$ cat src/rtl/fft_mag_sq_stream.sv
// Turns framed complex FFT bins into scaled, saturated |X|^2 for the first N bins of each frame.
// Also tracks frame position, flags framing violations and counts completed frames.
module fft_mag_sq_stream #(
    parameter int IN_W  = 16,
    parameter int W     = 16,
    parameter int N     = 8,
    parameter int FFT_N = 16,
    parameter int SHIFT = 8,
    localparam int IDX_W = (N > 1) ? $clog2(N) : 1,
    localparam int CNT_W = (FFT_N > 1) ? $clog2(FFT_N) : 1
) (
    input  logic                   clk,
    input  logic                   reset,
    input  logic                   fft_valid,
    input  logic                   fft_sop,
    input  logic                   fft_eop,
    input  logic signed [IN_W-1:0] fft_real,
    input  logic signed [IN_W-1:0] fft_imag,
    output logic                   mag_valid,
    output logic [W-1:0]           mag_sq,
    output logic                   mag_last,
    output logic [IDX_W-1:0]       bin_idx,
    output logic                   frame_err,
    output logic [15:0]            frames_out
);

    localparam int SUM_W = 2 * IN_W;
    localparam logic [SUM_W-1:0] SAT_MAX  = SUM_W'((64'd1 << W) - 64'd1);
    localparam logic [CNT_W-1:0] LAST_CNT = CNT_W'(FFT_N - 1);
    localparam logic [CNT_W-1:0] LAST_FWD = CNT_W'(N - 1);
    localparam logic [IDX_W-1:0] LAST_IDX = IDX_W'(N - 1);

    typedef enum logic [1:0] {IDLE, PASS, DROP} state_t;

    // The most negative input squares to 2^(2*IN_W-2), which still fits as a positive value.
    function automatic logic [SUM_W-1:0] square(input logic signed [IN_W-1:0] x);
        logic signed [SUM_W-1:0] xe;
        logic signed [SUM_W-1:0] p;
        xe = SUM_W'(x);
        p  = xe * xe;
        return p;
    endfunction

    function automatic logic [W-1:0] shift_sat(input logic [SUM_W-1:0] sum);
        logic [SUM_W-1:0] sh;
        sh = sum >> SHIFT;
        if (sh > SAT_MAX)
            return '1;
        return sh[W-1:0];
    endfunction

    logic                   vld_p0, sop_p0, eop_p0;
    logic signed [IN_W-1:0] re_p0, im_p0;
    logic                   vld_p1, last_p1;
    logic [IDX_W-1:0]       idx_p1;
    logic [SUM_W-1:0]       re_sq_p1, im_sq_p1;

    state_t           state, state_nxt;
    logic [CNT_W-1:0] cnt, cnt_nxt, pos;
    logic             in_frame, leave, fwd, err;
    logic [IDX_W-1:0] idx;

    // Stage 0: register the raw input sample
    always_ff @(posedge clk) begin
        if (reset)
            vld_p0 <= 1'b0;
        else
            vld_p0 <= fft_valid;
        sop_p0 <= fft_sop;
        eop_p0 <= fft_eop;
        re_p0  <= fft_real;
        im_p0  <= fft_imag;
    end

    // A sop sample is always bin 0; a frame closes on eop or on its last legal bin.
    assign pos      = sop_p0 ? '0 : cnt;
    assign in_frame = sop_p0 || (state != IDLE);
    assign leave    = eop_p0 || (pos == LAST_CNT);

    always_ff @(posedge clk) begin
        if (reset) begin
            state <= IDLE;
            cnt   <= '0;
        end else begin
            state <= state_nxt;
            cnt   <= cnt_nxt;
        end
    end

    always_comb begin
        state_nxt = state;
        cnt_nxt   = cnt;
        if (vld_p0 && in_frame) begin
            if (leave) begin
                state_nxt = IDLE;
                cnt_nxt   = '0;
            end else begin
                state_nxt = (pos < LAST_FWD) ? PASS : DROP;
                cnt_nxt   = pos + CNT_W'(1);
            end
        end
    end

    always_comb begin
        fwd = 1'b0;
        err = 1'b0;
        idx = pos[IDX_W-1:0];
        if (vld_p0) begin
            if (!in_frame) begin
                err = 1'b1;
            end else begin
                fwd = sop_p0 || (state == PASS);
                err = (sop_p0 && state != IDLE) || (eop_p0 != (pos == LAST_CNT));
            end
        end
    end

    // Stage 1: squares, forwarding decision and framing error
    always_ff @(posedge clk) begin
        if (reset) begin
            vld_p1    <= 1'b0;
            last_p1   <= 1'b0;
            frame_err <= 1'b0;
        end else begin
            vld_p1    <= fwd;
            last_p1   <= fwd && (idx == LAST_IDX);
            frame_err <= err;
        end
        idx_p1   <= idx;
        re_sq_p1 <= square(re_p0);
        im_sq_p1 <= square(im_p0);
    end

    // Stage 2: sum, shift and saturate onto the outputs
    always_ff @(posedge clk) begin
        if (reset) begin
            mag_valid  <= 1'b0;
            mag_last   <= 1'b0;
            mag_sq     <= '0;
            bin_idx    <= '0;
            frames_out <= '0;
        end else begin
            mag_valid <= vld_p1;
            mag_last  <= vld_p1 && last_p1;
            if (vld_p1) begin
                mag_sq  <= shift_sat(re_sq_p1 + im_sq_p1);
                bin_idx <= idx_p1;
            end
            if (vld_p1 && last_p1)
                frames_out <= frames_out + 16'd1;
        end
    end

endmodule
$ cat config.mk
export PLATFORM = asap7
export DESIGN_NAME = fft_mag_sq_stream
export DESIGN_NICKNAME = d
export VERILOG_FILES = /design/src/rtl/fft_mag_sq_stream.sv
export SDC_FILE = /design/constraint.sdc
export NUM_CORES = 1
export LEC_CHECK = 0
export BUFFER_PORTS_ARGS = -buffer_cell BUFx2_ASAP7_75t_R
export CELL_PAD_IN_SITES_DETAIL_PLACEMENT = 0
export CELL_PAD_IN_SITES_GLOBAL_PLACEMENT = 1
export CORE_UTILIZATION = 40
export CORNER = BC
export CTS_CLUSTER_SIZE = 25
export DETAILED_ROUTE_END_ITERATION = 16
export GPL_ROUTABILITY_DRIVEN = 0
export PLACE_DENSITY_LB_ADDON = 0.1
export SYNTH_ARGS = -nofsm -noshare
export SYNTH_HDL_FRONTEND = slang
export SYNTH_SLANG_ARGS = --single-unit
$ cat constraint.sdc
# times in ps, capacitances in fF
create_clock -name clk -period 1920 [get_ports clk]
set_input_delay 192 -clock clk [delete_from_list [all_inputs] [get_ports clk]]
set_output_delay 192 -clock clk [all_outputs]
set_load 3 [all_outputs]
==> results of run 1 <==
sequential cells by signal, indices dropped and copies added, names as in the netlist, 2 cells and up:
name / flops
im_sq_p1: 30
re_sq_p1: 30
frames_out: 16
im_p0: 16
mag_sq: 16
re_p0: 16
bin_idx: 3
cnt: 3
idx_p1: 3
state: 2
synth_stat cells (12+ instances only):
library cell	count	area [sq um]
AND2x2	119	10.4
AND3x1	27	2.36
AO21x1	49	4.29
AO221x1	12	1.75
AOI21x1	17	1.98
BUFx2	111	8.09
DFFHQNx1	143	41.7
FAx1	321	65.5
INVx1	588	25.7
MAJx2	156	20.5
NAND2x1	89	7.79
NOR2x1	235	20.6
OA211x2	38	4.43
OA21x2	57	5.82
OAI21x1	15	1.75
OR2x2	92	8.05
OR3x1	40	3.50
XNOR2x2	279	44.7
XOR2x2	152	24.4
worst paths after layout:
| path | cells after the start | end | start | slack, ps |
|---|---|---|---|---|
| worst max-delay path | 24 | im_sq_p1[28] | im_p0[15] | 1091 |
| worst min-delay path | 2 | mag_last | last_p1 | 43 |
| worst max register to register | 24 | im_sq_p1[28] | im_p0[15] | 1091 |
| worst min register to register | 2 | mag_last | last_p1 | 43 |
area by class of cell:
type	count	area, sq um
well taps	258	7.52
repair buffers	79	5.83
inverters	588	25.7
fillers	4057	451
multi-input cells	1785	240
clock inverters	13	2.78
clock buffers	19	5.98
flip-flops and latches	143	41.7
through the flow:
stage | hold WS, ps | util [%] | cells | instance area (sq um) | setup slack, ps
detailed placement | 48.0 | 41.1 | 2853 | 321 | 1086
finish | 42.6 | 42.3 | 2885 | 330 | 1091
global placement | 47.5 | 41.1 | 2853 | 321 | 1097
global route | 43.9 | 42.3 | 2885 | 330 | 1059
floorplan | 46.3 | - | 2628 | 316 | 1194
CTS | 42.1 | 42.3 | 2885 | 330 | 1088
cells by family after synthesis:
| group | count (synthesis) |
|---|---|
| AO/OA/AOI/OAI | 247 |
| adder cells (fa/ha/maj) | 477 |
| buffers and inverters | 700 |
| flip-flops | 143 |
| AND/OR/NAND/NOR | 625 |
| XOR/XNOR | 436 |
layer usage:
metal | routed length [microns] | vias up | share of wire, %
M1 | - | 7177 | -
M3 | 3110 | 574 | 52
M5 | 82 | 0 | 1.4
M7 | 0 | - | 0
M6 | 0 | 0 | 0
M4 | 257 | 83 | 4.3
M2 | 2590 | 11300 | 43
tightest hold or removal path: cells and delay by family, from the launching register on:
kind	cells	cell delay [ps]
simple gates	1	14
flops	1	41
buf+inv	1	5
==> results_dict.tcl, run 1 <==
set metrics [dict create \
    status "finished clean" \
    cts_setup_buffers 0 \
    min_period_ps 829 \
    io_pins 75 \
    track_usage_pct 8.41 \
    layout_common_cells "588 x INVx1, 321 x FAx1, 279 x XNOR2x2, 235 x NOR2x1, 156 x MAJx2" \
    die_h_microns 30.1 \
    synth_comb_area_leader "adder cells" \
    clkTransAtPathRegs_ps 13 \
    critPathMaxStageDelay_ps 122 \
    syn_avg_cell_area_sq_um 0.120 \
    crit_buf_inv 5 \
    grt_pass1_wl_mm 9.73 \
    synth_fa_ha_area_share_pct 27.2 \
    yosys.area_share.simple_pct 17.5 \
    tightest_slew_ps 214 \
    min_period_over_period_pct 43.2 \
    synthXorXnorAreaFrac_pct 22.1 \
    synth_compound_area_share_pct 9.20 \
    core_sq_um 781 \
    cts_tree "built" \
    num_vias 19100 \
    syn-num-nets 2986 \
    synth_ff_type "DFFHQNx1" \
    crit_type "reg -> reg" \
    die_w_microns 30.1 \
    port_buffers 74 \
    overflow 0 \
    fmax_mhz 1210 \
    synthCells 2628 \
    drive_above_1_share_pct 39.2 \
    grt_busiest_layer "M2" \
    cts_root_buffer "BUFx8" \
    grt_pass1_vias 19100 \
    hold_buffers 0 \
    final_nets 2972 \
    use_m2_pct 20.4 \
    synth.distinct_cells 42 \
    cts.sinks 143 \
    final_common_cell "INVx1" \
    routed_wl_mm 6.03 \
    path_delay_family "adder cells" \
    grt_max_degree 42 \
    yosysWarnings 1 \
    finalSetupTns_ps 0 \
    row_count 103 \
    grt_use_m3_pct 17.5 \
    antenna_left 0 \
    wl_per_cell_microns 2.09 \
    ys_ff_latch 143 \
    cap_violations 0 \
    async_flop_share_pct 0 \
    antenna_cells 0 \
    drtIter0Drc 340 \
    drt_pass1_iterations 4 \
    fin_worst_skew_ps 10.2 \
    worstPathMaxFanout 27 \
    rsz0062_at_grt "no" \
    die_area_sq_um 907 \
    hold_class "reg -> reg" \
    cts_resized 0 \
    syn_area_sq_um 316 \
    arrival_ps 890 \
    htreeDepth 4 \
    required_ps 1981 \
    clk_latency_ps 67 \
    dpl.hpwl_mm 4.92 \
    ys_seq_area_share_pct 13.2 \
    post_drt_via_cell_ratio 6.62 \
    initial_core_util_pct 40.5 \
    cts_made_buffers 17 \
    ctsLongestPathBuffers 2 \
    drc 0 \
    crit_chain "INVx1, AND2x2, XNOR2x2, FAx1, INVx1, FAx1, INVx1, FAx1, INVx1, FAx1, INVx1, FAx1, OR2x2, OA21x2, AO221x1, OA21x2, AO221x1, AND4x1, OA221x2, OA222x2, OA31x2, MAJx2, MAJx2, XNOR2x2" \
    setup_violations 0 \
    end_kind "flip-flop" \
    max_slew_margin_pct 33.2 \
    finalMaxSlewViolations 0 \
    crit_slowest_cell "DFFHQNx1" \
    hold_viol 0 \
    use_m4_pct 1.58 \
    synthToLayoutAreaGrowth_pct 4.39 \
    worstSetupStartpointType "flip-flop" \
]
Power of run 1 is left out: the tool's default activity adds up to more than one toggle a clock period on the data nets, which glitch-free logic cannot reach.
==> run 2: changes to the inputs <==
Settings changed: ABC_AREA from default to 1.
Clock period 1920 ps to 686 ps, I/O delays scaled along.
==> run 2 against run 1 <==
- worst setup slack got worse by 1100 ps
- cell count is 9.1% higher
- sequential share of layout area fell by 0.47 points
- critical path depth fell by 1
- clock-buffer cell count unchanged
- via count up 8.3%
- synthesized cell count rose by 5.7%
- critical path type unchanged
- non-clock buffer count rose by 90
==> results_dict.tcl, run 2 <==
set metrics [dict create \
    status "finished clean" \
    overflow 0 \
    htreeDepth 4 \
    use_m2_pct 23.1 \
    dpl.cell_count 3082 \
    async_flop_share_pct 0 \
    grt_pass1_vias 20400 \
    port_buffers 74 \
    max_slew_margin_pct 53.2 \
    die_area_sq_um 918 \
    synth_ff_type "DFFHQNx1" \
    num_vias 20700 \
    grt_max_degree 29 \
    synthCells 2779 \
    crit_type "reg -> reg" \
    grt_pass1_wl_mm 10.8 \
    cap_violations 0 \
    syn_area_sq_um 320 \
    yosys-top-cells-count "693 x INVx1, 379 x XOR2x2, 352 x NOR2x1" \
    dpl.hpwl_mm 5.87 \
    finalMaxSlewViolations 0 \
    hold_class "in -> reg" \
    layout_common_cells "693 x INVx1, 379 x XOR2x2, 352 x NOR2x1, 321 x FAx1, 168 x AND2x2" \
    antenna_left 0 \
    synthToLayoutAreaGrowth_pct 6.96 \
    die_h_microns 30.3 \
    hold_path.startpoint "fft_imag[13]" \
    worstSetupStartpointType "flip-flop" \
    cts_made_buffers 17 \
    worstPathMaxFanout 10 \
    grt_busiest_layer "M2" \
    drtIter0Drc 516 \
    required_ps 735 \
    tightest_slew_ps 150 \
    final_nets 3231 \
    min_period_ps 652 \
    synth_most_common_cell "INVx1" \
    synth_top_area_share_pct 20.5 \
    cts.sinks 143 \
    hold_viol 0 \
    wl_per_cell_microns 2.15 \
    end_kind "flip-flop" \
    drt_pass1_iterations 4 \
    synth.distinct_cells 41 \
    grt_use_m3_pct 18.7 \
    yosys-top-cells-area "FAx1 20%, XOR2x2 19%, DFFHQNx1 13%, NOR2x1 9.6%, INVx1 9.5%" \
    die_w_microns 30.3 \
    clkTransAtPathRegs_ps 18 \
    track_usage_pct 9.21 \
    cts_resized 0 \
    holdPathEnd "im_p0[13]" \
    antenna_cells 0 \
    r2r_slack_ps 34 \
    final_common_cell "INVx1" \
    rsz0062_at_grt "no" \
    initial_core_util_pct 40.4 \
    stdcell_count 3147 \
    row_count 104 \
    core_sq_um 793 \
    drc 0 \
    fill_cells 4358 \
    arrival_ps 701 \
    routed_wl_mm 6.77 \
    timing.rr.start "re_p0[5]" \
    ctsLongestPathBuffers 2 \
    cts_root_buffer "BUFx8" \
    ys_ff_latch 143 \
    use_m4_pct 1.59 \
    cts_tree "built" \
    clk_latency_ps 67 \
    syn_avg_cell_area_sq_um 0.115 \
    fin_worst_skew_ps 11.7 \
    drive_above_1_share_pct 32.1 \
    yosysWarnings 1 \
    finalSetupTns_ps 0 \
    r2r_cells 23 \
    io_pins 75 \
    setup_violations 0 \
    min_period_over_period_pct 95.0 \
    ys_seq_area_share_pct 13.0 \
    reg_top3 "im_sq_p1 x30, re_sq_p1 x30" \
    post_drt_via_cell_ratio 6.58 \
    syn-num-nets 3137 \
    yosys.area.top_type "FAx1" \
    r2r-end "re_sq_p1[28]" \
    fmax_mhz 1530 \
    hold_path_depth 1 \
]
[run 2: cell count changes after synthesis, moves of 23 or more]
cell / delta
MAJx2: -126
AND2x2: +49
XNOR2x2: -232
OR3x1: -38
AOI21x1: +41
INVx1: +105
AO32x1: +65
NOR2x1: +117
BUFx2: -23
OR2x2: -82
OA211x2: -32
XOR2x2: +227
AO21x1: +60
[run 2: final cells by class]
type / instances / area [sq um] / share of cell area (%)
Inverter: 698 / 30.6 / 8.95
Multi-Input combinational cell: 1844 / 241 / 70.3
Clock buffer: 19 / 5.77 / 1.69
Clock inverter: 13 / 2.83 / 0.826
Sequential cell: 143 / 41.7 / 12.2
Timing Repair Buffer: 169 / 13.3 / 3.88
Tap cell: 261 / 7.61 / 2.22
[run 2: worst max path at each step]
stage                              end  cells past startpoint  startpoint  slack, ps
after global placement    im_sq_p1[29]                     21    im_p0[9]         40
after global routing      re_sq_p1[28]                     23   re_p0[15]          3
after detailed placement  im_sq_p1[30]                     17   im_p0[15]         36
final                     re_sq_p1[28]                     23    re_p0[5]         34
after floorplan           im_sq_p1[29]                     24    im_p0[6]         50
after CTS                 re_sq_p1[28]                     23    re_p0[9]         32
[run 2: critical path, cell delays in order, from the launching register on]
cell and delay [ps]:
DFFHQNx1 71, NOR2x1 46, INVx1 29, OA21x2 25
XOR2x2 26, FAx1 29, INVx1 14, FAx1 33
INVx1 15, FAx1 32, INVx1 15, FAx1 32
INVx1 15, FAx1 50, XOR2x2 31, AND2x2 19
AND2x2 16, AO221x1 19, AO21x1 23, NAND2x1 12
OAI21x1 10, AO21x1 23, AO21x1 19, XOR2x2 23
[run 2: kinds of logic (layout without fill, tap and decap cells)]
family          Yosys count  after routing  share of synthesized area [%]
compound gates          378            378                           12.8
xor+xnor                435            435                           21.8
fa+ha+maj               351            351                           21.7
buf+inv                 792            899                           11.8
flops                   143            143                           13.0
simple gates            680            680                           18.8
[run 2: per-layer routing]
metal | vias up | routed length, microns
M3 | 803 | 3380
M6 | 0 | 0
M7 | - | 0
M4 | 57 | 384
M2 | 12100 | 2940
M5 | 2 | 69
M1 | 7749 | -
[run 2: metrics by stage]
step / instance area (sq um) / setup WS (ps) / util (%) / hold slack [ps]
after floorplan: 320 / 50.2 / - / 34.5
after global placement: 332 / 39.7 / 41.8 / 35.6
after detailed placement: 332 / 36.2 / 41.8 / 35.6
after CTS: 342 / 32.1 / 43.2 / 0.409
after global routing: 343 / 2.88 / 43.2 / 0.555
final: 343 / 34.0 / 43.2 / 5.83
[run 2: what timing repair did]
item,CTS,global route
hold buffers,31,1
setup buffers,0,1
endpoints found under the setup margin,0,1
endpoints found under the hold margin,31,1
Power of run 2 is left out for the same reason.
==> run 3: changes to the inputs <==
Settings changed: CORE_MARGIN from default to 0.5.
==> run 3 against run 2 <==
- cell area is 0.21% higher
- register-to-register slack worse by 5 ps
- die area fell by 6.5%
- non-clock buffer count up 1
- cell count barely moved
- global-route usage increased by 0.83 points
- maximum frequency decreased by 0.69%
- sequential cell count did not move
- clock-buffer cell count down 2
- critical path depth up 1
==> results_dict.tcl, run 3 (synthesized netlist as in run 2, its figures left out) <==
set metrics [dict create \
    final_nets 3232 \
    status "finished clean" \
    wl_per_cell_microns 2.18 \
    drive_above_1_share_pct 32.1 \
    cts_tree "built" \
    design_area_sq_um 343 \
    routed_wl_mm 6.86 \
    regArea_sq_um 41.7 \
    dpl.hpwl_mm 5.91 \
    grt_pass1_wl_mm 10.8 \
    arrival_ps 707 \
    ctsLongestPathBuffers 2 \
    hold_class "in -> reg" \
    reg_top3 "im_sq_p1 x30, re_sq_p1 x30" \
    die_h_microns 29.3 \
    grt_pass1_vias 20300 \
    drt_pass1_iterations 4 \
    die_area_sq_um 858 \
    track_usage_pct 10.0 \
    post_drt_via_cell_ratio 6.62 \
    clk_latency_ps 73 \
    io_pins 75 \
    tightest_slew_ps 150 \
    min_period_ps 657 \
    drc 0 \
    fmax_mhz 1520 \
    cts_root_buffer "BUFx8" \
    row_count 104 \
    worstSetupStartpointType "flip-flop" \
    routed-wl-m3_mm 3.41 \
    worstPathMaxFanout 14 \
    finalSetupTns_ps 0 \
    min_period_over_period_pct 95.7 \
    drtIter0Drc 515 \
    overflow 0 \
    synthToLayoutAreaGrowth_pct 7.19 \
    port_buffers 74 \
    final_common_cell "INVx1" \
    crit_chain "BUFx3, INVx1, NAND2x1, FAx1, NAND2x1, INVx1, FAx1, INVx1, FAx1, INVx1, FAx1, INVx1, FAx1, XOR2x2, AND2x2, AO21x1, AND3x1, AND2x2, AO21x1, NAND2x1, OAI21x1, AO21x1, AO21x1, XOR2x2" \
    finalMaxSlewViolations 0 \
    max_slew_margin_pct 53.0 \
    core_sq_um 793 \
    stdcell_count 3148 \
    num_vias 20800 \
    fill_cells 4360 \
    wl_m4_microns 384 \
    crit_type "reg -> reg" \
    die_w_microns 29.3 \
    hold_viol 0 \
    path_delay_family "adder cells" \
    rsz0062_at_grt "no" \
    htreeDepth 4 \
    cts_made_buffers 17 \
    fin_worst_skew_ps 18.0 \
    dpl_cell_area_sq_um 332 \
    required_ps 736 \
    crit_slowest_cell "FAx1" \
    cts.sinks 143 \
    drt-m2-wl_mm 3.01 \
    cap_violations 0 \
    end_kind "flip-flop" \
    setup_violations 0 \
    antenna_cells 0 \
    multi_input_area_sq_um 241 \
    grt_max_degree 29 \
    antenna_left 0 \
    layout_common_cells "693 x INVx1, 379 x XOR2x2, 352 x NOR2x1, 321 x FAx1, 168 x AND2x2" \
    dpl.cell_count 3084 \
    critPathMaxStageDelay_ps 80 \
    clkTransAtPathRegs_ps 16 \
    initial_core_util_pct 40.4 \
    crit_buf_inv 6 \
]
-- run 3: routing by layer --
metal | up-vias | track usage (%) | part of all wire [%]
M1 | 7746 | - | -
M2 | 12200 | 25.5 | 44
M3 | 834 | 20.4 | 50
M4 | 65 | 1.71 | 5.6
M5 | 0 | 1.13 | 0.93
M6 | 0 | 0 | 0
M7 | - | 0 | 0
-- run 3: through the flow --
stage / setup WS, ps / util, % / hold slack, ps
final: 29.5 / 43.3 / 5.86
after global routing: 2.36 / 43.3 / 0.259
after CTS: 32.8 / 43.2 / 0.0607
after detailed placement: 34.8 / 41.8 / 35.7
after global placement: 41.7 / 41.8 / 35.8
after floorplan: 50.2 / - / 34.5
-- run 3: final cells by class --
type,count,area share (%)
clock buffers,17,1.55
clock inverters,15,1.11
inverters,698,8.93
multi-input cells,1844,70.1
flip-flops and latches,143,12.1
well taps,261,2.22
repair buffers,170,3.93
-- run 3: worst register-to-register path: cells and delay by family, from the launching register on --
family | cells | stage delay, ps
and+or+nand+nor | 6 | 116
xor gates and xnor gates | 2 | 60
buffers and inverters | 6 | 115
AOI/OAI and AO/OA | 5 | 87
DFF | 1 | 43
adders and majority gates | 5 | 215
-- run 3: timing repair --
action                                 in CTS  in global routing
setup buffers                               0                  0
hold buffers                               26                  6
resized for setup                           0                  0
endpoints found under the hold margin      26                  6
-- run 3: final timing paths --
check	from	to	slack [ps]	depth (start not counted)
max	re_p0[9]	re_sq_p1[28]	29	24
min	fft_real[15]	re_p0[15]	6	2
max reg2reg	re_p0[9]	re_sq_p1[28]	29	24
min reg2reg	bin_idx[1]	bin_idx[1]	36	1
Power of run 3 is left out for the same reason.
